===== src/rtl/microwave_ctrl.sv =====
// microwave_ctrl: keypad entry, BCD countdown and magnetron control for a microwave oven
// Inputs: clk, resetn (async, active-low), BCD_IN/loadn keypad digit and strobe,
//   pgt_1hz seconds tick, startn/stopn/clearn buttons (active-low), door_closed.
// Outputs: min_ones/sec_tens/sec_ones BCD time, mag_on, enablen (keypad enable), done.
module microwave_ctrl (
  input  logic       clk,
  input  logic       resetn,
  input  logic [3:0] BCD_IN,
  input  logic       loadn,
  input  logic       pgt_1hz,
  input  logic       startn,
  input  logic       stopn,
  input  logic       clearn,
  input  logic       door_closed,
  output logic [3:0] min_ones,
  output logic [3:0] sec_tens,
  output logic [3:0] sec_ones,
  output logic       mag_on,
  output logic       enablen,
  output logic       done
);
  typedef enum logic [1:0] {IDLE, COOK, PAUSE, DONE} state_t;
  state_t     state_q, state_d;
  logic [3:0] min_q, min_d, tens_q, tens_d, ones_q, ones_d;
  logic       loadn_q, pgt_q, startn_q, stopn_q, clearn_q, armed_q;
  logic       mag_on_q, enablen_q, done_q;
  logic       key_ev, tick_ev, start_ev, stop_ev, clr_ev, is_zero, is_one, can_start;
  // armed_q masks the first edge after reset so no event is taken before the second edge
  assign key_ev    = armed_q & loadn_q & ~loadn;
  assign tick_ev   = armed_q & ~pgt_q & pgt_1hz;
  assign start_ev  = armed_q & startn_q & ~startn;
  assign stop_ev   = armed_q & stopn_q & ~stopn;
  assign clr_ev    = armed_q & clearn_q & ~clearn;
  assign is_zero   = {min_q, tens_q, ones_q} == 12'h000;
  assign is_one    = {min_q, tens_q, ones_q} == 12'h001;
  assign can_start = door_closed & ~is_zero;
  assign min_ones  = min_q;
  assign sec_tens  = tens_q;
  assign sec_ones  = ones_q;
  assign mag_on    = mag_on_q;
  assign enablen   = enablen_q;
  assign done      = done_q;
  always_comb begin
    state_d = state_q;
    min_d   = min_q;
    tens_d  = tens_q;
    ones_d  = ones_q;
    case (state_q)
      IDLE: begin
        if (clr_ev) begin
          min_d  = 4'd0;
          tens_d = 4'd0;
          ones_d = 4'd0;
        end else if (!stop_ev && start_ev) begin
          state_d = can_start ? COOK : IDLE;
        end else if (!stop_ev && key_ev && BCD_IN <= 4'd9) begin
          min_d  = tens_q;
          tens_d = ones_q;
          ones_d = BCD_IN;
        end
      end
      COOK: begin
        // clear is not accepted while cooking but still outranks the tick
        if (stop_ev || !door_closed) begin
          state_d = PAUSE;
        end else if (!clr_ev && tick_ev) begin
          if (is_one) begin
            ones_d  = 4'd0;
            state_d = DONE;
          end else if (ones_q != 4'd0) begin
            ones_d = ones_q - 4'd1;
          end else begin
            ones_d = 4'd9;
            tens_d = (tens_q != 4'd0) ? tens_q - 4'd1 : 4'd5;
            min_d  = (tens_q != 4'd0) ? min_q : min_q - 4'd1;
          end
        end
      end
      PAUSE: begin
        if (clr_ev) begin
          state_d = IDLE;
          min_d   = 4'd0;
          tens_d  = 4'd0;
          ones_d  = 4'd0;
        end else if (!stop_ev && start_ev && can_start) begin
          state_d = COOK;
        end
      end
      default: state_d = clr_ev ? IDLE : DONE;
    endcase
  end
  always_ff @(posedge clk or negedge resetn) begin
    if (!resetn) begin
      state_q   <= IDLE;
      min_q     <= 4'd0;
      tens_q    <= 4'd0;
      ones_q    <= 4'd0;
      mag_on_q  <= 1'b0;
      enablen_q <= 1'b0;
      done_q    <= 1'b0;
      loadn_q   <= 1'b1;
      pgt_q     <= 1'b0;
      startn_q  <= 1'b1;
      stopn_q   <= 1'b1;
      clearn_q  <= 1'b1;
      armed_q   <= 1'b0;
    end else begin
      state_q   <= state_d;
      min_q     <= min_d;
      tens_q    <= tens_d;
      ones_q    <= ones_d;
      mag_on_q  <= state_d == COOK;
      enablen_q <= state_d != IDLE;
      done_q    <= state_d == DONE;
      loadn_q   <= loadn;
      pgt_q     <= pgt_1hz;
      startn_q  <= startn;
      stopn_q   <= stopn;
      clearn_q  <= clearn;
      armed_q   <= 1'b1;
    end
  end
endmodule


===== config.mk =====
export PLATFORM = ihp-sg13g2
export DESIGN_NAME = microwave_ctrl
export DESIGN_NICKNAME = d
export VERILOG_FILES = /design/src/rtl/microwave_ctrl.sv
export SDC_FILE = /design/constraint.sdc
export NUM_CORES = 1
export LEC_CHECK = 0
export ABC_CLOCK_PERIOD_IN_PS = 1200
export BUFFER_PORTS_ARGS = -buffer_cell sg13g2_buf_2
export CAP_MARGIN = 20
export CORE_MARGIN = 24
export CORE_UTILIZATION = 55
export DETAILED_ROUTE_END_ITERATION = 10
export PLACE_DENSITY = 0.8
export SLEW_MARGIN = 30
export SYNTH_ARGS = -nofsm -noshare
export SYNTH_HDL_FRONTEND = slang
export SYNTH_SLANG_ARGS = --single-unit
export TNS_END_PERCENT = 50

===== constraint.sdc =====
create_clock -name clk -period 1.2 [get_ports clk]
set_input_delay 0.06 -clock clk [delete_from_list [all_inputs] [get_ports clk]]
set_output_delay 0.06 -clock clk [all_outputs]
set_load 0.005 [all_outputs]

==> results of run 1 <==
[timing repair]
action	4_1_cts	5_1_grt
setup buffers	0	5
hold endpoints to repair	5	0
hold buffers	5	0
resized for setup	0	6
setup endpoints to repair	0	13
[cells in the final DEF, fill, tap and decap left out, types with 3 or more instances in the layout]
| cell type | netlist | final |
|---|---|---|
| nor3_2 | 0 | 3 |
| buf_2 | 0 | 31 |
| nor3_1 | 10 | 7 |
| a21oi_1 | 10 | 10 |
| nand2_1 | 13 | 13 |
| inv_1 | 12 | 13 |
| nor4_1 | 3 | 3 |
| mux2_1 | 3 | 3 |
| nor2_1 | 10 | 8 |
| nand3_1 | 10 | 10 |
| nand2b_1 | 6 | 6 |
| o21ai_1 | 11 | 11 |
| and2_1 | 3 | 3 |
| buf_1 | 4 | 23 |
| a21o_1 | 9 | 9 |
| a22oi_1 | 8 | 8 |
| dfrbpq_1 | 23 | 22 |
| dlygate4sd3_1 | 0 | 5 |
[metrics by stage]
| step | setup WS [ps] | util | cell area (um^2) | std cells |
|---|---|---|---|---|
| after global routing | 7.54 | 0.729 | 2900 | 209 |
| after CTS | 21.0 | 0.712 | 2830 | 204 |
| after global placement | 62.2 | 0.678 | 2700 | 193 |
| after detailed placement | 36.1 | 0.678 | 2700 | 193 |
| after floorplan | 115 | - | 2400 | 155 |
| final | 67.3 | 0.729 | 2900 | 209 |
[area by class of cell]
cell class / instances / share of cell area
clock inverters: 1 / 0.00188
tie cells: 1 / 0.00250
repair buffers: 54 / 0.167
flip-flops and latches: 23 / 0.389
clock buffers: 5 / 0.0157
inverters: 12 / 0.0225
multi-input cells: 113 / 0.401
[worst min path at each step]
stage / start / slack (ps) / to
4_1_cts: resetn / 70 / sec_ones[1]$_DFFE_PN0P_
3_5_place_dp: pgt_1hz / 160 / pgt_q$_DFF_PN0_
6_report: resetn / 70 / sec_ones[3]$_DFFE_PN0P_
2_1_floorplan: pgt_1hz / 90 / pgt_q$_DFF_PN0_
3_3_place_gp: pgt_1hz / 160 / pgt_q$_DFF_PN0_
5_1_grt: resetn / 50 / sec_ones[1]$_DFFE_PN0P_
[state kept, by name, summed over array words and instances, names as in the netlist]
signal    count
min_ones      4
sec_ones      4
sec_tens      4
state_q       2
armed_q       1
clearn_q      1
done          1
enablen       1
loadn_q       1
mag_on        1
pgt_q         1
startn_q      1
stopn_q       1
[per-layer routing]
layer	global-route usage	up-vias	wire length [um]
Metal1	-	670	-
Metal3	0.0868	66	2270
Metal2	0.131	574	2320
Metal5	0	-	0
Metal4	0	0	279
[critical path, cell delays in order]
cell	delay, ps
dlygate4sd3_1	360
buf_2	80
o21ai_1	140
nor2b_1	90
a21oi_2	150
or3_1	170
mux2_1	170
[cell families after synthesis]
logic type | Yosys count | synth area share
AO/OA/AOI/OAI | 42 | 0.187
AND/OR/NAND/NOR | 65 | 0.244
XOR/XNOR | 3 | 0.0182
buffers and inverters | 18 | 0.0552
multiplexers | 3 | 0.0227
other | 1 | 0.00303
flip-flops | 23 | 0.470
[power by group]
part | total [uW] | internal (uW) | switching [uW]
Sequential | 1460 | 1310 | 148
Combinational | 901 | 423 | 479
Clock | 241 | 85.9 | 156
Total | 2600 | 1820 | 782
==> results_dict.tcl, run 1 <==
set metrics [dict create \
    status "finished, final reports clean" \
    grt_util_all_layers 0.0531 \
    min_path_type "primary input to async pin" \
    io_pins 27 \
    drt_iter0_markers 98 \
    port_buffers 26 \
    holdWs_ps 73.4 \
    crit_fanout 6 \
    dpl.hpwl_mm 3.82 \
    path_clk_slew_ps 80 \
    yosysSeqAreaShare 0.470 \
    p_leak_uw 0.0829 \
    finalHoldViolCount 0 \
    synthTopCellsByCount "dfrbpq_1 (23), nand2_1 (13), inv_1 (12)" \
    slew_violations 0 \
    synth_ff_type "dfrbpq_1" \
    cp-start-kind "primary input" \
    dieArea_mm2 0.0130 \
    critPathArrivalTime_ps 1220 \
    seq_area_mm2 0.00113 \
    avgViaCountPerCell 6.27 \
    drc 0 \
    fp-row-count 16 \
    max_cap_violations 0 \
    wl_mm 4.88 \
    antenna_found_initial 0 \
    powerDensity_mw_per_mm2 897 \
    slew-limit-headroom 0.900 \
    fin_crit_sh 0.944 \
    reg2reg_to "min_ones[1]$_DFFE_PN0P_" \
    area_growth_pct 20.8 \
    antennaDiodeCount 0 \
    syn_avg_cell_area_um2 15.5 \
    clk_latency_ps 210 \
    grt_max_degree 9 \
    ys_seq_elements 23 \
    htreeDepth 2 \
    drv_fanout 0 \
    path_class "primary input to flop" \
    cts_root_buf "buf_2" \
    die_w_um 114 \
    endpoint_kind "flop" \
    multi_input_area_mm2 0.00116 \
    finalSetupTns_ps 0 \
    reg2reg_depth 5 \
    post_drt_wl_per_cell_um 23.3 \
    worstSetupEndpoint "min_ones[3]$_DFFE_PN0P_" \
    grt_pass1_wl_mm 7.59 \
    die_y_um 114 \
    synth_top_area_frac 0.470 \
    clock_path_buffers 2 \
    gp_congestion 0.499 \
    cts.sinks 23 \
    fin_skew_ps 17.4 \
    cts_tree "done" \
    setup_viol 0 \
    cp.required_ps 1280 \
    numCtsBuffers 5 \
    core_mm2 0.00398 \
    grt_pass1_vias 1304 \
    cp-startpoint "stopn" \
    ant_nets 0 \
    rsz0062_at_grt "no" \
    r2r_start "state_q[1]$_DFF_PN0_" \
    nets 222 \
    start_util 0.603 \
    grt_overflow 0 \
    reg2reg_slack_ps 80 \
    yosys.area.top_type "dfrbpq_1" \
    maxClockFrequency_mhz 883 \
    ys.warnings.count 1 \
    synth_cells 155 \
    fill_cells 191 \
    via_count 1310 \
    dr.pass1.iters 4 \
    fin_crit_ps 1130 \
    synth.most_common_cell "dfrbpq_1" \
    synth.distinct_cells 30 \
    peakVddDrop_mv 6.53 \
    syn_nets 167 \
    taps 0 \
    tightest_slew_ps 251 \
    synth.area.top_cells "dfrbpq_1 (47%), a21o_1 (4.8%), o21ai_1 (4.2%), nand2_1 (3.9%), a21oi_1 (3.8%)" \
    power_uw 2600 \
    synth_area_mm2 0.00240 \
    drive_gt1_frac 0.191 \
]
(Power assumes the default switching activity.)
==> inputs of run 2 (changes only) <==
--- a/config.mk
+++ b/config.mk
@@ -13,3 +13,3 @@
 export DETAILED_ROUTE_END_ITERATION = 10
-export PLACE_DENSITY = 0.8
+export PLACE_DENSITY = 0.77
 export SLEW_MARGIN = 30
==> constraint.sdc (replaced) <==
create_clock -name clk -period 1.2 [get_ports clk]
set_input_delay 0.12 -clock clk [delete_from_list [all_inputs] [get_ports clk]]
set_output_delay 0.12 -clock clk [all_outputs]
set_load 0.005 [all_outputs]
==> run 2 against run 1 <==
Net effect: final area down 0.81%; critical path depth unchanged; total power up 0.60%; cell count down 1.4%; die area unchanged; largest power group unchanged; sequential share of layout area up 0.32 points; global-route usage up 0.19 points; setup slack worse by 52 ps; first-iteration DRC count up 39%; flip-flop and latch count unchanged; clock skew down 7.4 ps.
==> results_dict.tcl, run 2 (synthesis gave the netlist of run 1 again) <==
set metrics [dict create \
    r2r_start "sec_ones[2]$_DFFE_PN0P_" \
    reg2reg_to "enablen$_DFF_PN0_" \
    cp.required_ps 1270 \
    powerDensity_mw_per_mm2 910 \
    fin_skew_ps 10.0 \
    die_y_um 114 \
    grt_pass1_wl_mm 7.90 \
    status "finished, final reports clean" \
    drc 0 \
    setup_viol 0 \
    nets 219 \
    dr.pass1.iters 5 \
    clock_path_buffers 2 \
    gp_congestion 0.501 \
    whs_path_depth 2 \
    cts_tree "done" \
    final_common_cell "buf_2" \
    fill_cells 181 \
    fp-row-count 16 \
    min_path_type "primary input to flop" \
    peakVddDrop_mv 8.62 \
    slew_violations 0 \
    maxClockFrequency_mhz 844 \
    max_cap_violations 0 \
    start_util 0.603 \
    p_leak_uw 0.0852 \
    area_growth_pct 19.8 \
    drive_gt1_frac 0.204 \
    via_count 1309 \
    cts_setup_buffers 0 \
    slew-limit-headroom 0.909 \
    finalHoldViolCount 0 \
    core_mm2 0.00398 \
    ant_nets 0 \
    path_class "primary input to flop" \
    post_drt_wl_per_cell_um 24.4 \
    endpoint_kind "flop" \
    tightest_slew_ps 227 \
    port_buffers 26 \
    grt_pass1_vias 1296 \
    drv_fanout 0 \
    crit_fanout 7 \
    taps 0 \
    drt_iter0_markers 136 \
    holdPathEnd "stopn_q$_DFF_PN1_" \
    final_cell_mix "buf_2 (32), dfrbpq_1 (22), buf_1 (20)" \
    die_w_um 114 \
    io_pins 27 \
    cp-start-kind "primary input" \
    htreeDepth 2 \
    postPlaceCellArea_mm2 0.00272 \
    cts_root_buf "buf_2" \
    path_clk_slew_ps 60 \
    critPathArrivalTime_ps 1250 \
    fin_crit_ps 1180 \
    cts.sinks 23 \
    grt_util_all_layers 0.0549 \
    grt_max_degree 9 \
    reg2reg_depth 6 \
    wl_mm 5.02 \
    dpl.hpwl_mm 3.80 \
    dieArea_mm2 0.0130 \
    min_from "stopn" \
    finalSetupTns_ps 0 \
    avgViaCountPerCell 6.35 \
    antenna_found_initial 0 \
    final_design_area_no_fill_mm2 0.00287 \
    fin_crit_sh 0.987 \
    rsz0062_at_grt "yes" \
    numCtsBuffers 5 \
    clk_latency_ps 200 \
    grt_overflow 0 \
    reg2reg_slack_ps 70 \
    antennaDiodeCount 0 \
]
run 2: worst max-delay path: stages:
cell and delay, ps:
dlygate4sd3_1 360, buf_2 80, nand2_1 70, nor3_2 130
a21o_1 240, nand3_1 150, a22oi_1 110
run 2: worst max path at each step:
stage,endpoint,cells past startpoint,start
2_1_floorplan,min_ones[3]$_DFFE_PN0P_,6,sec_ones[0]$_DFFE_PN0P_
3_3_place_gp,sec_ones[0]$_DFFE_PN0P_,5,armed_q$_DFF_PN0_
3_5_place_dp,sec_ones[0]$_DFFE_PN0P_,5,armed_q$_DFF_PN0_
4_1_cts,sec_ones[0]$_DFFE_PN0P_,7,pgt_1hz
5_1_grt,enablen$_DFF_PN0_,6,sec_ones[2]$_DFFE_PN0P_
6_report,sec_tens[0]$_DFFE_PN0P_,7,pgt_1hz
run 2: stage by stage:
stage                     hold WS, ps  power (uW)  instances   util  worst slack, ps
after detailed placement          219        2340        196  0.684             85.9
after global routing             10.3        2770        206  0.723            -6.84
after CTS                        3.92        2580        203  0.701             11.8
final                            37.4        2610        206  0.723             15.7
after global placement            222        2320        196  0.684             92.0
after floorplan                   152        1990        155      -              115
run 2: layout make-up:
class | instances | area [um^2] | share of cell area
tie | 1 | 7.26 | 0.00253
clock buffer | 5 | 45.4 | 0.0158
sequential | 23 | 1130 | 0.393
timing repair buffer | 51 | 455 | 0.158
clock inverter | 1 | 5.44 | 0.00189
inverter | 12 | 65.3 | 0.0227
multi-input combinational | 113 | 1170 | 0.406
run 2: layer usage:
layer	share of wire	up-vias	track usage	wire length, um
Metal3	0.46	36	0.0902	2310
Metal5	0.0096	-	0	48
Metal2	0.50	603	0.134	2490
Metal4	0.034	7	0.00111	170
Metal1	-	663	-	-
run 2: power breakdown:
part / internal, uW / switching [uW] / total (uW)
Combinational: 423 / 491 / 914
Sequential: 1310 / 149 / 1460
Clock: 85.9 / 156 / 242
run 2: repair_timing:
action | CTS | global route
hold buffers | 1 | 3
setup endpoints to repair | 0 | 15
hold endpoints to repair | 1 | 3
gates resized for setup | 0 | 7
